===== src/rtl/muldiv_pkg.sv =====
// Shared types and constants for the iterative multiply/divide unit.
package muldiv_pkg;

  localparam int WIDTH = 32;
  localparam int ITER  = 32;

  typedef enum logic [1:0] {
    MD_MULT  = 2'b00,
    MD_MULTU = 2'b01,
    MD_DIV   = 2'b10,
    MD_DIVU  = 2'b11
  } muldiv_op_t;

  typedef enum logic [1:0] {
    IDLE = 2'b00,
    CALC = 2'b01,
    FIX  = 2'b10
  } md_state_t;

endpackage


===== src/rtl/ctrl_bus_if.sv =====
// Clock/reset bundle shared by the execute-stage helper units.
interface ctrl_bus_if;

  logic clk;
  logic reset;

  modport central (input clk, input reset);
  modport source  (output clk, output reset);

endinterface


===== src/rtl/muldiv_unit.sv =====
// Iterative HI/LO multiply/divide unit: shift-add multiply and restoring
// divide on magnitudes, one bit per cycle, sign fix-up in a final cycle.
module muldiv_unit
  import muldiv_pkg::*;
#(
  parameter int WIDTH = 32
) (
  ctrl_bus_if.central      ctrl_bus,
  input  logic             start,
  input  muldiv_op_t       op,
  input  logic [WIDTH-1:0] rs_data,
  input  logic [WIDTH-1:0] rt_data,
  input  logic             mthi,
  input  logic             mtlo,
  output logic             busy,
  output logic             done,
  output logic             div_by_zero,
  output logic [WIDTH-1:0] hi,
  output logic [WIDTH-1:0] lo
);

  localparam int CW = $clog2(ITER);
  localparam logic [CW-1:0] CNT_LOAD = CW'(ITER - 1);

  md_state_t          state, state_next;
  logic [CW-1:0]      count;
  logic [2*WIDTH-1:0] acc;
  logic [WIDTH-1:0]   operand;
  logic [WIDTH-1:0]   rs_q;
  logic               is_div_q, neg_res_q, neg_rem_q, div_zero_q;

  logic               signed_op, rs_neg, rt_neg;
  logic [WIDTH-1:0]   mag_a, mag_b;
  logic [WIDTH:0]     add_sum;
  logic [WIDTH:0]     shifted;
  logic [WIDTH-1:0]   diff;
  logic [2*WIDTH-1:0] mul_step, div_step;
  logic [2*WIDTH-1:0] product;
  logic [WIDTH-1:0]   quot, rem;
  logic [WIDTH-1:0]   res_hi, res_lo;

  // State register; reset abandons any operation in flight.
  always_ff @(posedge ctrl_bus.clk) begin
    if (ctrl_bus.reset) state <= IDLE;
    else                state <= state_next;
  end

  // Next-state logic: start is only looked at in IDLE, so it is ignored while busy.
  always_comb begin
    state_next = state;
    case (state)
      IDLE:    if (start) state_next = CALC;
      CALC:    if (count == '0) state_next = FIX;
      FIX:     state_next = IDLE;
      default: state_next = IDLE;
    endcase
  end

  // Outputs decoded from state.
  always_comb begin
    busy = (state != IDLE);
  end

  // Operand magnitudes and one iteration of each algorithm, plus final sign fix-up.
  always_comb begin
    signed_op = ~op[0];
    rs_neg    = signed_op & rs_data[WIDTH-1];
    rt_neg    = signed_op & rt_data[WIDTH-1];
    mag_a     = rs_neg ? -rs_data : rs_data;
    mag_b     = rt_neg ? -rt_data : rt_data;

    add_sum  = {1'b0, acc[2*WIDTH-1:WIDTH]} + {1'b0, operand};
    mul_step = acc[0] ? {add_sum, acc[WIDTH-1:1]} : {1'b0, acc[2*WIDTH-1:1]};

    shifted  = {acc[2*WIDTH-1:WIDTH], acc[WIDTH-1]};
    diff     = shifted[WIDTH-1:0] - operand;
    if (shifted >= {1'b0, operand}) div_step = {diff, acc[WIDTH-2:0], 1'b1};
    else                            div_step = {shifted[WIDTH-1:0], acc[WIDTH-2:0], 1'b0};

    product = neg_res_q ? -acc : acc;
    quot    = neg_res_q ? -acc[WIDTH-1:0] : acc[WIDTH-1:0];
    rem     = neg_rem_q ? -acc[2*WIDTH-1:WIDTH] : acc[2*WIDTH-1:WIDTH];

    res_hi = product[2*WIDTH-1:WIDTH];
    res_lo = product[WIDTH-1:0];
    if (is_div_q) begin
      if (div_zero_q) begin
        res_hi = rs_q;
        res_lo = '1;
      end else begin
        res_hi = rem;
        res_lo = quot;
      end
    end
  end

  // Datapath: latch operands, iterate, then commit HI/LO; mthi/mtlo only when idle.
  always_ff @(posedge ctrl_bus.clk) begin
    if (ctrl_bus.reset) begin
      count       <= '0;
      acc         <= '0;
      operand     <= '0;
      rs_q        <= '0;
      is_div_q    <= 1'b0;
      neg_res_q   <= 1'b0;
      neg_rem_q   <= 1'b0;
      div_zero_q  <= 1'b0;
      hi          <= '0;
      lo          <= '0;
      done        <= 1'b0;
      div_by_zero <= 1'b0;
    end else begin
      done        <= 1'b0;
      div_by_zero <= 1'b0;
      case (state)
        IDLE: begin
          if (start) begin
            count      <= CNT_LOAD;
            rs_q       <= rs_data;
            is_div_q   <= op[1];
            neg_res_q  <= rs_neg ^ rt_neg;
            neg_rem_q  <= rs_neg;
            div_zero_q <= op[1] & (rt_data == '0);
            operand    <= op[1] ? mag_b : mag_a;
            acc        <= {{WIDTH{1'b0}}, (op[1] ? mag_a : mag_b)};
          end else begin
            if (mthi) hi <= rs_data;
            if (mtlo) lo <= rs_data;
          end
        end
        CALC: begin
          acc <= is_div_q ? div_step : mul_step;
          if (count != '0) count <= count - 1'b1;
        end
        FIX: begin
          hi          <= res_hi;
          lo          <= res_lo;
          done        <= 1'b1;
          div_by_zero <= div_zero_q;
        end
        default: ;
      endcase
    end
  end

endmodule


===== src/flat_wrapper.sv =====
// flat-port wrapper written by rule: the top's interface ports become plain ports
module muldiv_unit_flat import muldiv_pkg::*;
#(
  parameter int WIDTH = 32
)
  (start, op, rs_data, rt_data, mthi, mtlo, busy, done, div_by_zero, hi, lo, ctrl_bus_clk, ctrl_bus_reset);
  ctrl_bus_if ctrl_bus_i ();
  input  logic start;
  input  muldiv_op_t op;
  input  logic [WIDTH-1:0] rs_data;
  input  logic [WIDTH-1:0] rt_data;
  input  logic mthi;
  input  logic mtlo;
  output logic busy;
  output logic done;
  output logic div_by_zero;
  output logic [WIDTH-1:0] hi;
  output logic [WIDTH-1:0] lo;
  input wire logic [$bits(ctrl_bus_i.clk)-1:0] ctrl_bus_clk;
  input wire logic [$bits(ctrl_bus_i.reset)-1:0] ctrl_bus_reset;
  assign ctrl_bus_i.clk = ctrl_bus_clk;
  assign ctrl_bus_i.reset = ctrl_bus_reset;
  muldiv_unit #(.WIDTH(WIDTH)) u_core (.ctrl_bus(ctrl_bus_i), .start(start), .op(op), .rs_data(rs_data), .rt_data(rt_data), .mthi(mthi), .mtlo(mtlo), .busy(busy), .done(done), .div_by_zero(div_by_zero), .hi(hi), .lo(lo));
endmodule

===== config.mk =====
export PLATFORM = ihp-sg13g2
export DESIGN_NAME = muldiv_unit_flat
export DESIGN_NICKNAME = d
export VERILOG_FILES = /design/src/rtl/muldiv_pkg.sv /design/src/rtl/ctrl_bus_if.sv /design/src/rtl/muldiv_unit.sv /design/src/flat_wrapper.sv
export SDC_FILE = /design/constraint.sdc
export NUM_CORES = 1
export LEC_CHECK = 0
export BUFFER_PORTS_ARGS = -buffer_cell sg13g2_buf_2
export CORE_MARGIN = 22
export CORE_UTILIZATION = 25
export CTS_BUF_LIST = sg13g2_buf_8
export CTS_CLUSTER_DIAMETER = 40
export DETAILED_ROUTE_END_ITERATION = 12
export PLACE_DENSITY = 0.5
export SLEW_MARGIN = 25
export SYNTH_ARGS = -nofsm -noshare
export SYNTH_HDL_FRONTEND = slang
export SYNTH_SLANG_ARGS = --single-unit

===== constraint.sdc =====
create_clock -name ctrl_bus_clk -period 6.9 [get_ports ctrl_bus_clk]
set_input_delay 0.69 -clock ctrl_bus_clk [delete_from_list [all_inputs] [get_ports ctrl_bus_clk]]
set_output_delay 0.69 -clock ctrl_bus_clk [all_outputs]
set_load 0.02 [all_outputs]

==> results.py <==
metrics = {
    "outcome": {
        "status": "finished clean",
    },
    "pwr": {
        "comb_power_share": 0.184,
        "power.switching_uw": 953,
        "p_int_mw": 2.84,
        "ir_drop_mv": 1.98,
        "power_leakage_nw": 6070,
        "powerDensity_nw_per_um2": 104,
        "total_power_mw": 3.80,
        "switching_share": 0.251,
        "p_clk_frac": 0.343,
        "seqPwrFrac": 0.473,
    },
    "routing": {
        "wl_metal4_um": 1980,
        "post_drt_wl_per_cell_um": 30.0,
        "wl_metal3_um": 40700,
        "ant_nets": 0,
        "wl_um": 87500,
        "drt_first_pass_iters": 5,
        "num_vias": 17600,
        "drt-metal2-wl_um": 44800,
        "remaining_drc_errors": 0,
        "avgViaCountPerCell": 6.04,
        "first_iter_violations": 824,
    },
    "finish": {
        "fin_util": 0.277,
        "finalNetCount": 2943,
        "syn_to_final_growth_pct": 10.6,
        "antennaDiodeCount": 0,
        "drive_gt1_frac": 0.0854,
    },
    "grt": {
        "track_usage": 0.0680,
        "grt_max_degree": 9,
        "grt-ovfl-total": 0,
        "grt_pass1_wl_um": 130000,
        "grt_pass1_vias": 17900,
        "grt_antenna_before_repair": 2,
    },
    "sta": {
        "whs_ps": 291,
        "finalClockSkew_ps": 18.5,
        "slew_headroom": 0.729,
        "final.setup.tns_ps": 0,
        "maxSlewViolCount": 0,
        "post-route-period-util": 0.499,
        "max_freq_ghz": 0.290,
        "rsz0062_at_grt": "no",
        "hold_viol": 0,
        "min_period_ps": 3450,
        "drv_fanout": 0,
        "tightest_slew_ps": 678,
        "setup_violations": 0,
    },
    "critical_path": {
        "start_kind": "register",
        "reg2reg_depth": 16,
        "cp.required_ps": 7090,
        "end_kind": "register",
        "arrival_ps": 3640,
        "reg2reg_from": "u_core.acc[1]",
        "rrSetupSlack_ps": 3450,
        "r2r_end": "u_core.hi[3]",
        "setup.worst_path.class": "register to register",
        "worstPathMaxFanout": 8,
    },
    "floorplan": {
        "chipWidth_um": 408,
        "die_h_um": 408,
        "start_util": 0.251,
        "fp.coreArea_um2": 132000,
        "taps": 0,
        "io_pins": 138,
        "std_cell_rows": 96,
        "fp.dieArea_um2": 166000,
    },
    "synth": {
        "synthDistinctLibCells": 40,
        "syn-cell-area_um2": 33000,
        "syn_area_per_cell_um2": 12.8,
        "post-synth-top-count-cell": "nand2_1",
        "synth_top_cell_by_area": "dfrbpq_1",
        "yosys_most_used_dff": "dfrbpq_1",
        "synth-seq-cells": 205,
        "ys_seq_area_frac": 0.304,
        "ys.warnings.count": 1,
        "synthCells": 2580,
        "synth_top_cells_by_area": "dfrbpq_1 (30%), o21ai_1 (8.5%), xnor2_1 (8.3%), nand2_1 (7.0%), buf_1 (6.2%)",
        "yosysTopAreaCellShare": 0.304,
        "yosys-top-cells-count": "nand2_1 (317), o21ai_1 (311), buf_1 (282), nor2_1 (274), dfrbpq_1 (205)",
    },
    "clocking": {
        "cts_max_level": 3,
        "cts_setup_buffers": 0,
        "numCtsBuffers": 58,
        "clkSlewWorstSetupHoldPaths_ps": 30,
        "clockBufferDepth": 3,
        "cts_hold_buf": 0,
        "root_buffer": "buf_8",
        "tritoncts": "built",
        "clkLatencyLatePin_ps": 330,
        "cts.sinks": 205,
        "cts_resized": 0,
    },
    "flow_run": {
        "max-cap-violations": 0,
    },
    "placement": {
        "place_congestion": 0.508,
        "port_buffers": 137,
        "place_hpwl_um": 71700,
    },
    "min_path": {
        "hp-class": "register to register",
        "hold_start": "u_core.count[4]",
        "min_to": "u_core.count[4]",
        "hold_depth": 1,
    },
}
==> routing by layer <==
metal / track usage / up-vias / part of all wire
Metal4: 0.000406 / 6 / 0.023
Metal5: 0 / - / 0.00039
Metal1: - / 9143 / -
Metal3: 0.115 / 290 / 0.47
Metal2: 0.161 / 8159 / 0.51
==> metrics by stage <==
stage / cells / area, um^2 / setup WS, ps
finish: 2914 / 36500 / 3450
global route: 2914 / 36500 / 3230
CTS: 2914 / 36500 / 3520
detailed placement: 2812 / 34500 / 3490
global placement: 2812 / 34500 / 3490
floorplan: 2784 / 34500 / 4140
==> power by group through the flow <==
stage / Sequential, mW / Combinational [mW] / Clock (mW)
2_1_floorplan: 1.78 / 0.546 / 0
3_3_place_gp: 1.81 / 0.697 / 0
3_5_place_dp: 1.81 / 0.694 / 0
4_1_cts: 1.80 / 0.699 / 1.31
5_1_grt: 1.81 / 0.778 / 1.37
6_report: 1.80 / 0.698 / 1.30
==> logic make-up after synthesis <==
| kind of cell | Yosys count | synth area share |
|---|---|---|
| AOI/OAI and AO/OA | 579 | 0.171 |
| xor gates and xnor gates | 258 | 0.113 |
| buffers and inverters | 412 | 0.101 |
| DFF | 205 | 0.304 |
| and+or+nand+nor | 1044 | 0.266 |
| muxes | 81 | 0.0447 |
| other | 1 | 0.000220 |
==> worst max-delay path: stages, from the launching register on <==
cell and delay, ps:
dfrbpq_1 240, nor4_2 220, and4_1 260, nand4_1 270, or3_1 280, nor3_1 270
nand3b_1 280, or3_1 320, buf_1 200, buf_1 220, buf_1 160, o21ai_1 120
xnor2_1 120, o21ai_1 100, o21ai_1 140, nor2_1 60, nor3_1 70
==> cells in the final DEF (no fill, tap or decap), drive strengths merged <==
| master | instances |
|---|---|
| nand2b | 103 |
| nand3 | 63 |
| nor4 | 25 |
| or3 | 14 |
| a21o | 14 |
| o21ai | 311 |
| nand4 | 25 |
| nor3 | 89 |
| tiehi | 205 |
| xnor2 | 189 |
| buf | 459 |
| nand3b | 11 |
| mux2 | 81 |
| inv | 83 |
| a21oi | 165 |
| and3 | 4 |
| a221oi | 44 |
| dfrbpq | 205 |
| nor2 | 274 |
| and4 | 3 |
| xor2 | 69 |
| a22oi | 45 |
| or2 | 37 |
| nor2b | 30 |
| or4 | 14 |
| and2 | 35 |
| nand2 | 317 |
==> layout make-up <==
type | instances | area [um^2]
fill | 9215 | 95300
clock inverter | 25 | 210
multi-input combinational | 1962 | 19600
sequential | 205 | 10000
clock buffer | 77 | 1820
tie | 205 | 1490
timing repair buffer | 382 | 3020
inverter | 58 | 318
==> registers in the layout (all words and copies together), names as in the netlist <==
name and count:
u_core.hi 32, u_core.count 5, u_core.rs_q 32, u_core.state 2
u_core.div_by_zero 1, u_core.done 1, u_core.lo 32, u_core.acc 64
u_core.is_div_q 1, u_core.neg_rem_q 1, u_core.div_zero_q 1, u_core.operand 32
u_core.neg_res_q 1
==> how the worst max path moves through the flow <==
stage / start / end / slack, ps / cells after the start
floorplan: rt_data[0] / u_core.acc[29] / 4140 / 17
global placement: u_core.acc[1] / u_core.hi[3] / 3490 / 16
detailed placement: rt_data[0] / u_core.acc[31] / 3490 / 15
CTS: u_core.acc[1] / u_core.hi[3] / 3520 / 16
global route: u_core.acc[1] / u_core.hi[3] / 3230 / 16
finish: u_core.acc[1] / u_core.hi[3] / 3450 / 16
No activity file was read; power rests on OpenSTA's default activity.
